`config.mk`:
```
export PLATFORM = ihp-sg13g2
export DESIGN_NAME = vending_sequencer
export DESIGN_NICKNAME = d
export VERILOG_FILES = /design/src/rtl/vending_sequencer.sv
export SDC_FILE = /design/constraint.sdc
export NUM_CORES = 1
export LEC_CHECK = 0
export ABC_AREA = 1
export BUFFER_PORTS_ARGS = -buffer_cell sg13g2_buf_2
export CAP_MARGIN = 30
export CORE_ASPECT_RATIO = 1.75
export CORE_MARGIN = 24
export CORE_UTILIZATION = 56
export CTS_BUF_LIST = sg13g2_buf_4 sg13g2_buf_8
export DETAILED_ROUTE_END_ITERATION = 8
export PLACE_DENSITY = 0.76
export SYNTH_ARGS = -nofsm -noshare
export SYNTH_HDL_FRONTEND = slang
export SYNTH_SLANG_ARGS = --single-unit
```
`constraint.sdc`:
```
create_clock -name clk -period 2.1 [get_ports clk]
set_clock_uncertainty 0.15 [all_clocks]
set_input_delay 0.21 -clock clk [delete_from_list [all_inputs] [get_ports clk]]
set_output_delay 0.21 -clock clk [all_outputs]
set_load 0.02 [all_outputs]
```
`src/rtl/vending_sequencer.sv`:
```
// Vending machine transaction sequencer: product select, coin accumulation,
// dispense with change, refund on cancel/timeout, plus a free-running LED blink.
module vending_sequencer #(
    parameter int unsigned P_CHILD     = 10,
    parameter int unsigned P_MEN       = 15,
    parameter int unsigned P_WOMEN     = 20,
    parameter int unsigned STOCK_INIT  = 3,
    parameter int unsigned BLINK_HALF  = 4,
    parameter int unsigned DISP_CYCLES = 8,
    parameter int unsigned TIMEOUT     = 64
) (
    input  logic       clk,
    input  logic       rst_n,
    input  logic       start,
    input  logic       sw_child,
    input  logic       sw_men,
    input  logic       sw_women,
    input  logic       cancel,
    input  logic [1:0] coin_in,
    output logic [1:0] state,
    output logic       blink,
    output logic       en_child,
    output logic       en_men,
    output logic       en_women,
    output logic [5:0] credit,
    output logic       vend_child,
    output logic       vend_men,
    output logic       vend_women,
    output logic [5:0] change,
    output logic       change_valid,
    output logic       coin_reject
);

    localparam int unsigned CW = 6;
    localparam int unsigned SW = 4;
    localparam int unsigned TW = $clog2(TIMEOUT + 1);
    localparam int unsigned DW = $clog2(DISP_CYCLES + 1);
    localparam int unsigned BW = $clog2(BLINK_HALF + 1);

    typedef enum logic [1:0] {
        S_IDLE     = 2'b00,
        S_SELECT   = 2'b01,
        S_PAY      = 2'b10,
        S_DISPENSE = 2'b11
    } state_t;

    state_t                 state_q, state_d;
    logic [CW-1:0]          credit_q, credit_d;
    logic [CW-1:0]          change_q, change_d;
    logic                   change_valid_q, change_valid_d;
    logic                   coin_reject_q, coin_reject_d;
    logic [2:0]             vend_q, vend_d;
    logic [2:0]             prod_q, prod_d;
    logic [2:0]             sw_q;
    logic [2:0][SW-1:0]     stock_q, stock_d;
    logic [TW-1:0]          tmo_q, tmo_d;
    logic [DW-1:0]          disp_q, disp_d;
    logic [BW-1:0]          blink_cnt_q, blink_cnt_d;
    logic                   blink_q, blink_d;

    logic [2:0]             sw;
    logic [2:0]             avail;
    logic [CW-1:0]          coin_val;
    logic [CW:0]            sum_raw;
    logic [CW-1:0]          credit_sum;
    logic [CW-1:0]          price;
    logic                   sel_ok;
    logic                   activity;
    logic                   expired;

    assign sw = {sw_women, sw_men, sw_child};

    // Product availability is combinational from stock so it tracks every decrement.
    always_comb begin
        for (int i = 0; i < 3; i++) begin
            avail[i] = (stock_q[i] != '0);
        end
    end

    always_comb begin
        case (coin_in)
            2'b01:   coin_val = CW'(1);
            2'b10:   coin_val = CW'(5);
            2'b11:   coin_val = CW'(10);
            default: coin_val = '0;
        endcase
    end

    // Credit accumulation saturates at the top of the credit range.
    assign sum_raw    = {1'b0, credit_q} + {1'b0, coin_val};
    assign credit_sum = sum_raw[CW] ? '1 : sum_raw[CW-1:0];

    always_comb begin
        case (prod_q)
            3'b001:  price = CW'(P_CHILD);
            3'b010:  price = CW'(P_MEN);
            default: price = CW'(P_WOMEN);
        endcase
    end

    assign sel_ok   = $onehot(sw) && ((sw & avail) != 3'b000);
    assign activity = (coin_in != 2'b00) || (sw != sw_q);
    assign expired  = !activity && (tmo_q == TW'(TIMEOUT - 1));

    // Next-state and registered-output logic.
    always_comb begin
        state_d        = state_q;
        credit_d       = credit_q;
        change_d       = '0;
        change_valid_d = 1'b0;
        vend_d         = 3'b000;
        prod_d         = prod_q;
        stock_d        = stock_q;
        disp_d         = '0;
        coin_reject_d  = (coin_in != 2'b00) && (state_q != S_PAY);
        blink_d        = blink_q;
        blink_cnt_d    = blink_cnt_q + BW'(1);

        if (blink_cnt_q == BW'(BLINK_HALF - 1)) begin
            blink_cnt_d = '0;
            blink_d     = ~blink_q;
        end

        case (state_q)
            S_IDLE: begin
                credit_d = '0;
                if (start) begin
                    state_d = S_SELECT;
                end
            end
            S_SELECT: begin
                if (cancel || expired) begin
                    state_d = S_IDLE;
                end else if (sel_ok) begin
                    prod_d  = sw;
                    state_d = S_PAY;
                end
            end
            S_PAY: begin
                // Cancel/timeout wins over price-reached; same-cycle coin is refunded too.
                if (cancel || expired) begin
                    state_d        = S_IDLE;
                    change_valid_d = 1'b1;
                    change_d       = credit_sum;
                    credit_d       = '0;
                end else begin
                    credit_d = credit_sum;
                    if (credit_sum >= price) begin
                        state_d = S_DISPENSE;
                    end
                end
            end
            S_DISPENSE: begin
                disp_d = disp_q + DW'(1);
                if (disp_q == '0) begin
                    vend_d         = prod_q;
                    change_valid_d = 1'b1;
                    change_d       = credit_q - price;
                    credit_d       = '0;
                    for (int i = 0; i < 3; i++) begin
                        if (prod_q[i] && (stock_q[i] != '0)) begin
                            stock_d[i] = stock_q[i] - SW'(1);
                        end
                    end
                end
                if (disp_q == DW'(DISP_CYCLES - 1)) begin
                    state_d = S_IDLE;
                end
            end
            default: begin
                state_d = S_IDLE;
            end
        endcase

        if ((state_d != state_q) || activity) begin
            tmo_d = '0;
        end else if ((state_q == S_SELECT) || (state_q == S_PAY)) begin
            tmo_d = tmo_q + TW'(1);
        end else begin
            tmo_d = '0;
        end
    end

    always_ff @(posedge clk) begin
        if (!rst_n) begin
            state_q        <= S_IDLE;
            credit_q       <= '0;
            change_q       <= '0;
            change_valid_q <= 1'b0;
            coin_reject_q  <= 1'b0;
            vend_q         <= 3'b000;
            prod_q         <= 3'b000;
            sw_q           <= 3'b000;
            stock_q        <= {3{SW'(STOCK_INIT)}};
            tmo_q          <= '0;
            disp_q         <= '0;
            blink_cnt_q    <= '0;
            blink_q        <= 1'b0;
        end else begin
            state_q        <= state_d;
            credit_q       <= credit_d;
            change_q       <= change_d;
            change_valid_q <= change_valid_d;
            coin_reject_q  <= coin_reject_d;
            vend_q         <= vend_d;
            prod_q         <= prod_d;
            sw_q           <= sw;
            stock_q        <= stock_d;
            tmo_q          <= tmo_d;
            disp_q         <= disp_d;
            blink_cnt_q    <= blink_cnt_d;
            blink_q        <= blink_d;
        end
    end

    assign state        = state_q;
    assign blink        = blink_q;
    assign en_child     = avail[0];
    assign en_men       = avail[1];
    assign en_women     = avail[2];
    assign credit       = credit_q;
    assign vend_child   = vend_q[0];
    assign vend_men     = vend_q[1];
    assign vend_women   = vend_q[2];
    assign change       = change_q;
    assign change_valid = change_valid_q;
    assign coin_reject  = coin_reject_q;

endmodule

```
# Word level (Yosys, flattened, before mapping)
# Cells that the tools add are included.
[classes]
n_bitwise = 5
n_eq_ne = 16
n_mux = 19
add_sub_neg = 10
magnitude_cmp = 1
n_reduce_logical = 28
[op_table]
columns = ["operator", "n"]
rows = [
  ["6-bit two-way mux", 5],
  ["6-bit one-hot mux with 3 select lines", 1],
  ["3-bit AND reduction", 5],
  ["2-bit two-way mux", 6],
  ["4-bit one-hot mux with 3 select lines", 1],
  ["6-bit one-hot mux with 2 select lines", 1],
  ["4-bit nonzero test", 3],
  ["4-bit by 1-bit subtractor with 4-bit output (second input constant)", 3],
  ["5-bit one-hot mux with 2 select lines", 1],
  ["2-bit equality test (second input constant)", 4],
  ["2-bit one-hot mux with 4 select lines", 1],
  ["6-bit by 6-bit adder with 7-bit output", 1],
  ["7-bit by 1-bit adder with 7-bit output (second input constant)", 1],
  ["7-bit by 6-bit equality test with 1-bit output (second input constant)", 1],
  ["2-bit by 1-bit equality test with 1-bit output (second input constant)", 3],
  ["3-bit by 2-bit equality test with 1-bit output (second input constant)", 2],
  ["6-bit greater-or-equal comparator", 1],
  ["1-bit logical AND", 6],
  ["3-bit nonzero test", 2],
  ["6-bit subtractor", 1],
  ["4-bit by 1-bit adder with 4-bit output (second input constant)", 1],
  ["4-bit by 3-bit equality test with 1-bit output (second input constant)", 1],
  ["4-bit zero test", 1],
  ["1-bit logical OR", 4],
  ["other kinds (17)", 23],
]
[word_totals]
word_cells = 94
output_inout_bits = 23
register_bits = 52
inputBits = 9

# Depth between registers and ports, before layout
# Gate-level depths: netlist of run 1.
[depth]
depth_word = 11
depth_mapped = 15
depth_no_buf = 15

# Worst setup path after synthesis of run 1
# No wires, ideal clock.
[synth_timing]
kind = "flip-flop to flip-flop"
from = "register credit_q[0], in the netlist credit[0]"
to = "register tmo_q[1]"
setup_time_ns = 0.131
path_stages_with_launch = 15
required_time_ns = 1.819
setup_slack_ns = 0.602
arrival_ns = 1.217
synth_period_minus_slack_ns = 1.498
cell_sequence = "dfrbpq_1 > inv_1 > nor2_2 > nand3_1 > nand3_1 > nand2_2 > nand2_1 > nand2_1 > nand2_2 > nand2_2 > nor2_2 > nand2_2 > nand2_2 > a21oi_2 > nor3_1"
[synth_via]
elab_chain_cells = 9
[synth_lines]
columns = ["element", "line", "text"]
rows = [
  ["from (decl)", "48", "logic [CW-1:0] credit_q, credit_d;"],
  ["from (signal assigned)", "201", "credit_q <= credit_d;"],
  ["6-bit by 6-bit adder with 7-bit output", "90", "assign sum_raw = {1'b0, credit_q} + {1'b0, coin_val};"],
  ["6-bit two-way mux", "91", "assign credit_sum = sum_raw[CW] ? '1 : sum_raw[CW-1:0];"],
  ["6-bit greater-or-equal comparator", "148", "if (credit_sum >= price) begin"],
  ["2-bit two-way mux", "148", ""],
  ["2-bit two-way mux", "141", "if (cancel || expired) begin"],
  ["2-bit one-hot mux with 4 select lines", "124", "case (state_q)"],
  ["2-bit != test", "175", "if ((state_d != state_q) || activity) begin"],
  ["1-bit logical OR", "175", ""],
  ["3-bit OR reduction (no line)", "-", ""],
  ["to (signal assigned)", "209", "tmo_q <= tmo_d;"],
  ["to (decl)", "56", "logic [TW-1:0] tmo_q, tmo_d;"],
]
# Every way passes these cells.
# A chain may end at the register's enable or synchronous reset.

# Final worst setup path of run 1
[layout_timing]
from = "input port sw_child"
to = "register tmo_q[6]"
[layout_via]
elab_chain_cells = 10
word_cells_on_any_way = 18
[layout_lines]
columns = ["element", "line", "text"]
rows = [
  ["from (decl)", "15", "input logic sw_child,"],
  ["1-bit by 1-bit adder with 2-bit output (implied by the code) or 3-bit != test (tied branches)", "101, 102", ""],
  ["2-bit by 1-bit adder with 2-bit output (implied by the code) or 1-bit logical OR (tied branches)", "101, 102", ""],
  ["2-bit by 1-bit equality test with 1-bit output or 1-bit zero test (tied branches)", "101, 103", ""],
  ["1-bit logical AND (on tied branches)", "101, 103", ""],
  ["2-bit two-way mux or 1-bit logical OR (tied branches)", "134, 132, 141", ""],
  ["2-bit two-way mux (on tied branches)", "132, 141", ""],
  ["2-bit one-hot mux with 4 select lines", "124", ""],
  ["2-bit != test", "175", ""],
  ["1-bit logical OR *", "175", ""],
  ["3-bit OR reduction (no line) *", "-", ""],
]
# Mark *: on every way between the ends. The rest lies on a longest branch, timed or not.

==> results of run 1 <==
-- power by group through the flow --
stage	Combinational [uW]	Sequential [uW]	Clock (uW)
floorplan	69.6	1360	0
global placement	101	1360	0
detailed placement	101	1360	0
CTS	105	1340	386
global route	121	1340	426
finish	107	1340	372
-- layer usage --
metal | track usage | vias up | routed length [um]
Metal5 | 0 | - | 0
Metal4 | 0.00133 | 0 | 519
Metal3 | 0.0764 | 61 | 3210
Metal2 | 0.182 | 1005 | 5140
Metal1 | - | 1284 | -
-- sequential cells by signal, indices dropped and copies added (netlist names) --
| signal | flops |
|---|---|
| change | 6 |
| blink | 1 |
| coin_reject | 1 |
| disp_q | 4 |
| blink_cnt_q | 3 |
| sw_q | 3 |
| stock_q | 12 |
| state | 2 |
| prod_q | 3 |
| tmo_q | 7 |
| credit | 6 |
| vend_q | 3 |
| change_valid | 1 |
-- synth_stat cells --
| master | count |
|---|---|
| a21o_1 | 1 |
| a21oi_1 | 34 |
| a21oi_2 | 2 |
| a22oi_1 | 5 |
| and2_1 | 2 |
| and3_1 | 3 |
| buf_1 | 6 |
| dfrbpq_1 | 52 |
| inv_1 | 46 |
| inv_2 | 1 |
| nand2_1 | 56 |
| nand2_2 | 10 |
| nand2b_1 | 10 |
| nand3_1 | 17 |
| nand3b_1 | 1 |
| nand4_1 | 5 |
| nor2_1 | 29 |
| nor2_2 | 6 |
| nor2b_1 | 2 |
| nor3_1 | 14 |
| nor3_2 | 1 |
| nor4_1 | 3 |
| o21ai_1 | 14 |
| tiehi | 1 |
| xnor2_1 | 15 |
| xor2_1 | 3 |
-- area by class of cell --
| cell class | count | area, um^2 | area share |
|---|---|---|---|
| Sequential cell | 52 | 2550 | 0.435 |
| Multi-Input combinational cell | 233 | 2150 | 0.367 |
| Tie cell | 52 | 377 | 0.0645 |
| Timing Repair Buffer | 40 | 374 | 0.0638 |
| Inverter | 47 | 258 | 0.0440 |
| Clock buffer | 9 | 131 | 0.0223 |
| Clock inverter | 4 | 21.8 | 0.00372 |
-- tightest hold or removal path: cells and delay by family --
kind | cells | cell delay [ns]
simple gates | 2 | 0.15
buf+inv | 1 | 0.09
-- worst max path at each step --
stage / endpoint / slack, ns
floorplan: tmo_q[1]$_SDFF_PP0_ / 0.60
global placement: tmo_q[2]$_SDFF_PP0_ / 0.33
detailed placement: tmo_q[6]$_SDFF_PP0_ / 0.24
CTS: tmo_q[6]$_SDFF_PP0_ / 0.32
global route: tmo_q[6]$_SDFF_PP0_ / 0.16
finish: tmo_q[6]$_SDFF_PP0_ / 0.29
-- stage by stage --
step | utilization | worst slack [ns] | hold WS, ns | instances | power, uW
floorplan | - | 0.602 | 0.0956 | 390 | 1430
global placement | 0.658 | 0.333 | 0.107 | 421 | 1460
detailed placement | 0.658 | 0.237 | 0.111 | 421 | 1460
CTS | 0.681 | 0.320 | 0.0917 | 437 | 1830
global route | 0.681 | 0.164 | 0.0910 | 437 | 1890
finish | 0.681 | 0.289 | 0.0975 | 437 | 1820
-- kinds of logic after synthesis --
group,after synthesis,share of synthesized area
simple gates,159,0.271
compound gates,56,0.106
buf+inv,53,0.0602
flops,52,0.509
xor+xnor,18,0.0522
other cells,1,0.00145
-- layout by cell type, fill, tap and decap left out, types with 14 or more instances in the layout --
master     n
xnor2_1   15
a21oi_1   34
buf_2     31
inv_1     50
nand3_1   17
nand2_1   56
nor3_1    14
tiehi     52
dfrbpq_1  52
o21ai_1   14
nor2_1    29
==> run_results.csv, run 1 <==
group,metric,value,unit
status,status,"completed",
power,p_seq_frac,0.737,
floorplan,die_w,119,um
drt,drc,0,
power,switching_power,289,uW
clock_network,ctsHoldBuffers,3,
critical_path,path_class,"primary input to register",
finish,final_net_count,444,
power,p_per_area,311,nW/um^2
clock_network,cts_num_sinks,52,
finish,finalInstanceArea,5860,um^2
critical_path,start_kind,"primary input",
yosys,ys_ff_latch,52,
sta,hold_violations,0,
clock_network,clock_path_buffers,2,
floorplan,rows,32,
clock_network,clk_latency,0.23,ns
critical_path,crit_buf_inv,2,
drt,wl,8.87,mm
clock_network,cts_setup_buffers,0,
sta,fmax,0.552,GHz
sta,period_minus_slack,1.81,ns
critical_path,r2r_setup_slack,0.37,ns
drt,via_per_inst,5.38,
yosys,ys_seq_area_frac,0.509,
global_routing,grt_max_degree,9,
clock_network,cts_resized,0,
sta,worst_pin_slew,0.286,ns
global_routing,grt_pass1_vias,2304,
yosys,synthCells,339,
power,internal-power,1530,uW
clock_network,cts_max_level,3,
sta,finalSetupTns,0,ns
critical_path,worstPathArrival,1.75,ns
placement,dp_hpwl,7.25,mm
placement,post_dp_cell_area,5650,um^2
critical_path,crit_chain,"dlygate4sd3_1 > buf_2 > xnor2_1 > nand2_1 > nor3_1 > nand3b_1 > nand2_1 > nor2_1 > nand2_2 > nand3_1 > a21oi_1 > nand2_2 > nor3_1",
finish,drive_gt1_frac,0.137,
yosys,ys_warn_count,1,
sta,drv_slew,0,
floorplan,ioPinCount,32,
critical_path,cp.required,2.04,ns
power,p_leak,0.189,uW
global_routing,grt_pass1_wl,14.2,mm
floorplan,fp.dieH,173,um
min_path,hold_path_end,"disp_q[0]$_SDFF_PN0_",
floorplan,dieArea,20700,um^2
drt,drtPass1Iterations,4,
sta,drv_fanout,0,
placement,routabilityCongestion,0.509,
power,p_comb_frac,0.059,
finish,fillers,459,
yosys,synth_top_area_frac,0.509,
yosys,syn_avg_cell_area,14.8,um^2
sta,post-route-period-util,0.862,
sta,slew-limit-headroom,0.886,
min_path,hold_depth,3,
critical_path,reg2reg_to,"tmo_q[6]$_SDFF_PP0_",
global_routing,grt_use_total,0.0622,
global_routing,antenna_found_initial,0,
clock_network,cts_tree,"built",
critical_path,critPathCaptureType,"register",
flow_run,cap_violations,0,
drt,drtAntennaViolNets,0,
finish,num_antenna_cells,0,
min_path,holdCritStartpoint,"rst_n",
critical_path,cpPeakStageDelay,0.35,ns
min_path,hp-class,"primary input to register",
clock_network,cts_buffers,9,
critical_path,path_delay_family,"simple AND/OR/NAND/NOR gates",
finish,area_growth,17.0,%
critical_path,cp_num_cells,13,
floorplan,coreArea,8590,um^2
yosys,yosys.area.top_type,"dfrbpq_1",
floorplan,num_tap_cells,0,
yosys,synthDistinctLibCells,26,
critical_path,regToRegStartpoint,"credit[0]$_SDFFE_PN0P_",
power,clockPowerShare,0.205,
yosys,synth_area_leaders,"dfrbpq_1 51%, nand2_1 8.1%, a21oi_1 6.2%",
sta,rsz0062_at_grt,"no",
critical_path,critPathSlowestCell,"dlygate4sd3_1",
drt,drt_iter0_markers,120,
critical_path,worstPathMaxFanout,7,
global_routing,grt_remaining_overflow,0,
drt,routedWlPerCell,20.3,um
drt,vias,2350,
critical_path,critPathLaunch,"sw_child",
clock_network,cts-root-buf,"buf_4",
power,swShare,0.159,
power,ir_drop,3.99,mV
clock_network,path_clk_slew,0.05,ns
placement,io_buffers,31,
sta,setup_violations,0,
critical_path,reg2reg_depth,14,
yosys,syn_area,5000,um^2
floorplan,start_util,0.582,
No activity file was read; power rests on OpenSTA's default activity.
==> inputs of run 2 (changes only) <==
--- a/config.mk
+++ b/config.mk
@@ -13,7 +13,8 @@
 export CORE_UTILIZATION = 56
 export CTS_BUF_LIST = sg13g2_buf_4 sg13g2_buf_8
 export DETAILED_ROUTE_END_ITERATION = 8
-export PLACE_DENSITY = 0.76
+export MAX_ROUTING_LAYER = Metal4
+export PLACE_DENSITY = 0.77
 export SYNTH_ARGS = -nofsm -noshare
 export SYNTH_HDL_FRONTEND = slang
 export SYNTH_SLANG_ARGS = --single-unit
==> run 2 against run 1 <==
Effect of this change:
- final area shrank 0.56%
- sequential power is essentially flat
- core utilization shrank 0.38 points
- sequential share of layout area grew 0.24 points
==> run_results.csv, run 2 (synthesis results as in run 1) <==
group,metric,value,unit
status,status,"completed",
clock_network,cts_setup_buffers,0,
floorplan,fp.dieH,173,um
finish,area_growth,16.4,%
critical_path,worstPathMaxFanout,7,
floorplan,num_tap_cells,0,
critical_path,start_kind,"primary input",
global_routing,grt_pass1_wl,14.1,mm
clock_network,path_clk_slew,0.05,ns
drt,via_per_inst,5.37,
min_path,hp-class,"primary input to register",
placement,io_buffers,31,
placement,routabilityCongestion,0.631,
power,p_leak,0.194,uW
floorplan,die_w,119,um
drt,drtAntennaViolNets,0,
critical_path,path_class,"primary input to register",
finish,regArea,2550,um^2
critical_path,worstPathArrival,1.71,ns
clock_network,cts-root-buf,"buf_4",
clock_network,clock_path_buffers,2,
critical_path,crit_chain,"dlygate4sd3_1 > buf_2 > xor2_1 > nor3_1 > nand3b_1 > nand2_1 > nor2_1 > nand2_2 > inv_2 > nor3_1 > a21oi_1 > nand2_2 > nor3_1",
global_routing,grt_max_degree,9,
finish,final_common_cell,"nand2_1",
critical_path,cp.required,2.05,ns
drt,wl_metal2,4.95,mm
power,p_per_area,311,nW/um^2
critical_path,r2r_setup_slack,0.39,ns
finish,largest_reg_flops,12,
finish,final_net_count,442,
clock_network,cts_buffers,9,
sta,finalSetupTns,0,ns
drt,wl_metal3,3.17,mm
floorplan,ioPinCount,32,
global_routing,grt_remaining_overflow,0,
sta,period_minus_slack,1.76,ns
floorplan,start_util,0.582,
clock_network,cts_max_level,3,
drt,routedWlPerCell,19.6,um
drt,drc,0,
critical_path,critPathCaptureType,"register",
power,ir_drop,4.28,mV
drt,vias,2334,
finish,reg_top3,"stock_q (12), tmo_q (7)",
clock_network,cts_tree,"built",
critical_path,crit_path_frequent_cell,"nor3_1",
clock_network,cts_num_sinks,52,
finish,drive_gt1_frac,0.138,
sta,slew-limit-headroom,0.875,
drt,dr_wl_metal4,414,um
finish,multi_input_area,2150,um^2
global_routing,grt_use_total,0.0832,
global_routing,grt_pass1_vias,2314,
global_routing,antenna_found_initial,0,
floorplan,coreArea,8590,um^2
drt,drt_iter0_markers,111,
sta,drv_fanout,0,
clock_network,cts_resized,0,
drt,drtPass1Iterations,6,
critical_path,critPathSlowestCell,"dlygate4sd3_1",
critical_path,cpPeakStageDelay,0.36,ns
clock_network,clk_latency,0.22,ns
drt,wl,8.54,mm
sta,fmax,0.570,GHz
finish,fillers,454,
floorplan,dieArea,20700,um^2
floorplan,rows,32,
finish,top_register,"stock_q",
sta,drv_slew,0,
sta,setup_violations,0,
finish,final_cell_mix,"56 x nand2_1, 52 x dfrbpq_1, 52 x tiehi",
sta,hold_violations,0,
sta,rsz0062_at_grt,"no",
clock_network,ctsHoldBuffers,1,
sta,worst_pin_slew,0.314,ns
finish,num_antenna_cells,0,
sta,post-route-period-util,0.836,
placement,dp_hpwl,7.00,mm
finish,final_util,0.678,
flow_run,cap_violations,0,
run 2: cell count changes in the layout (fill, tap and decap cells not counted):
cell,delta
dlygate4sd3_1,-2
run 2: report_power, final:
group | internal, uW | total, uW | switching (uW)
Clock | 164 | 368 | 204
Combinational | 32.3 | 104 | 72.1
Sequential | 1330 | 1340 | 7.89
Total | 1530 | 1810 | 284
run 2: cell type report:
cell class	count	area share
Inverter	47	0.0443
Timing Repair Buffer	38	0.0586
Multi-Input combinational cell	233	0.369
Clock buffer	9	0.0224
Tie cell	52	0.0648
Clock inverter	4	0.00374
Sequential cell	52	0.438
run 2: worst paths after layout:
kind | start | end | cells past startpoint
setup / recovery | sw_men | tmo_q[6]$_SDFF_PP0_ | 13
hold / removal | sw_women | sw_q[2]$_SDFF_PN0_ | 3
setup reg to reg | tmo_q[0]$_SDFF_PP0_ | tmo_q[6]$_SDFF_PP0_ | 13
hold reg to reg | disp_q[0]$_SDFF_PN0_ | disp_q[0]$_SDFF_PN0_ | 1
run 2: stage by stage:
stage          total power (uW)  std cells  hold WS (ns)  setup slack (ns)  instance area (um^2)
6_report                   1810        435        0.0134             0.344                  5820
5_1_grt                    1880        435      0.000525             0.208                  5820
4_1_cts                    1830        435       0.00230             0.371                  5820
3_5_place_dp               1460        421         0.111             0.276                  5650
3_3_place_gp               1460        421         0.106             0.366                  5650
2_1_floorplan              1430        390        0.0956             0.602                  5370
run 2: worst max-delay path, delay by kind of cell:
kind	cells	cell delay (ns)
AOI/OAI and AO/OA	1	0.13
and+or+nand+nor	8	0.77
xor gates and xnor gates	1	0.10
buffers and inverters	3	0.50
run 2: layer usage:
layer / share of wire / GRT usage / vias to the layer above
Metal5: 0 / - / -
Metal4: 0.049 / 0.00155 / 0
Metal3: 0.37 / 0.0780 / 49
Metal2: 0.58 / 0.171 / 1010
Metal1: - / - / 1275
==> inputs of run 3 (changes only) <==
==> constraint.sdc (replaced) <==
create_clock -name clk -period 1.7 [get_ports clk]
set_clock_uncertainty 0.15 [all_clocks]
set_input_delay 0.17 -clock clk [delete_from_list [all_inputs] [get_ports clk]]
set_output_delay 0.17 -clock clk [all_outputs]
set_load 0.02 [all_outputs]
==> run 3 against run 2 <==
Effect of this change:
- sequential share of layout area down 2.0 points
- critical path type unchanged
- count of clock-buffer cells in the layout unchanged
- final area up 5.2%
- hold slack better by 0.033 ns
- power up 25%
- critical path depth down 1
- via count up 7.5%
- core utilization up 3.5 points
- final cell count up 7.1%
- flip-flop and latch count unchanged
- critical endpoint is now tmo_q[1]$_SDFF_PP0_
==> run_results.csv, run 3 (synthesis results as in run 1) <==
group,metric,value,unit
floorplan,num_tap_cells,0,
sta,post-route-period-util,0.946,
clock_network,path_clk_slew,0.05,ns
sta,slew-limit-headroom,0.904,
finish,largest_reg_flops,12,
critical_path,worstPathArrival,1.57,ns
finish,final_util,0.713,
clock_network,clock_path_buffers,2,
clock_network,cts_tree,"built",
finish,final_cell_mix,"52 x tiehi, 50 x nand2_1, 48 x inv_1",
sta,drv_fanout,0,
global_routing,grt_pass1_wl,14.4,mm
sta,rsz0062_at_grt,"yes",
floorplan,die_w,119,um
finish,num_antenna_cells,0,
sta,drv_slew,0,
global_routing,grt_pass1_vias,2373,
floorplan,fp.dieH,173,um
drt,via_per_inst,5.39,
power,fin_total_pwr,2270,uW
critical_path,path_class,"primary input to register",
floorplan,dieArea,20700,um^2
clock_network,cts_max_level,3,
clock_network,clk_latency,0.24,ns
flow_run,cap_violations,0,
finish,area_growth,22.5,%
finish,top_register,"stock_q",
placement,dp_hpwl,7.20,mm
drt,drtPass1Iterations,4,
critical_path,worstPathMaxFanout,7,
floorplan,ioPinCount,32,
placement,post_dp_cell_area,5740,um^2
min_path,holdCritStartpoint,"rst_n",
drt,drt_iter0_markers,133,
floorplan,coreArea,8590,um^2
global_routing,grt_max_degree,9,
global_routing,antenna_found_initial,0,
critical_path,r2r_setup_slack,0.09,ns
drt,routedWlPerCell,19.5,um
sta,hold_violations,0,
min_path,hold_depth,3,
drt,wl_metal2,5.22,mm
drt,vias,2510,
floorplan,start_util,0.582,
finish,stdcell_count,466,
clock_network,cts_buffers,9,
finish,final_common_cell,"tiehi",
critical_path,start_kind,"primary input",
critical_path,regToRegStartpoint,"credit[1]$_SDFFE_PN0P_",
critical_path,reg2reg_depth,11,
critical_path,cp.required,1.67,ns
global_routing,grt_remaining_overflow,0,
placement,io_buffers,31,
drt,drtAntennaViolNets,0,
clock_network,cts_num_sinks,52,
drt,wl,9.09,mm
drt,dr_wl_metal4,546,um
placement,routabilityCongestion,0.613,
sta,fmax,0.622,GHz
finish,final_net_count,473,
critical_path,critPathCaptureType,"register",
finish,finalInstanceArea,6130,um^2
drt,wl_metal3,3.32,mm
global_routing,grt_use_total,0.0865,
power,p_leak,0.180,uW
sta,hold_slack,0.0462,ns
min_path,hp-class,"primary input to register",
sta,worst_pin_slew,0.240,ns
sta,setup_violations,0,
finish,drive_gt1_frac,0.167,
sta,period_minus_slack,1.61,ns
power,ir_drop,2.92,mV
floorplan,rows,32,
min_path,hold_path_end,"disp_q[1]$_SDFF_PN0_",
clock_network,cts-root-buf,"buf_4",
power,p_per_area,371,nW/um^2
critical_path,reg2reg_to,"tmo_q[1]$_SDFF_PP0_",
finish,reg_top3,"stock_q (12), tmo_q (7)",
placement,dpl.cell_count,432,
status,status,"completed",
drt,drc,0,
run 3: cell count changes in the layout (fill, tap and decap cells not counted), moves of 2 or more:
cell,change
buf_1,+29
nand2_1,-6
nand2_2,+6
dfrbpq_1,-5
dfrbpq_2,+5
inv_1,-2
inv_2,+2
nor2_1,-2
nor2_2,+2
nor3_1,-2
nor3_2,+2
run 3: layout make-up:
class                      count  area [um^2]
timing repair buffer          69          582
fill                         426         2470
multi-input combinational    233         2200
clock inverter                 4         21.8
inverter                      47          261
clock buffer                   9          131
sequential                    52         2560
tie                           52          377
run 3: critical path: stages:
cell	delay (ns)
dlygate4sd3_1	0.36
buf_2	0.10
xor2_1	0.12
nor3_2	0.09
nand3b_1	0.11
nand2_2	0.07
nor2_2	0.04
nor2b_1	0.08
a21oi_2	0.10
nand4_1	0.16
nand2_2	0.12
nor3_1	0.05
run 3: worst max-delay path by stage:
| stage | from | endpoint | slack (ns) | cells past startpoint |
|---|---|---|---|---|
| after floorplan | credit[0]$_SDFFE_PN0P_ | tmo_q[1]$_SDFF_PP0_ | 0.20 | 14 |
| after global routing | credit[1]$_SDFFE_PN0P_ | tmo_q[4]$_SDFF_PP0_ | -0.03 | 11 |
| after CTS | sw_women | tmo_q[6]$_SDFF_PP0_ | 0.01 | 12 |
| after global placement | coin_in[1] | tmo_q[6]$_SDFF_PP0_ | 0.04 | 14 |
| after detailed placement | coin_in[1] | tmo_q[6]$_SDFF_PP0_ | -0.02 | 14 |
| final | sw_women | tmo_q[1]$_SDFF_PP0_ | 0.09 | 12 |
run 3: per-layer routing:
| metal | global-route usage | vias up | part of all wire |
|---|---|---|---|
| Metal5 | - | - | 0 |
| Metal4 | 0.00444 | 0 | 0.060 |
| Metal3 | 0.0789 | 94 | 0.37 |
| Metal2 | 0.178 | 1080 | 0.57 |
| Metal1 | - | 1336 | - |
run 3: per-stage QoR:
step	setup WS, ns	TNS [ns]
final	0.0924	0
after global routing	-0.0298	-0.177
after CTS	0.0102	0
after detailed placement	-0.0218	-0.0733
after global placement	0.0440	0
after floorplan	0.202	0
run 3: timing repair:
item,in CTS,in global routing
endpoints found under the setup margin,0,12
hold endpoints to repair,3,0
hold buffers,3,0
setup buffers,0,19
resized for setup,0,19
run 3: power by group:
part           internal, uW  switching, uW
Sequential             1650           8.66
Clock                   202            269
Combinational          46.9           96.7
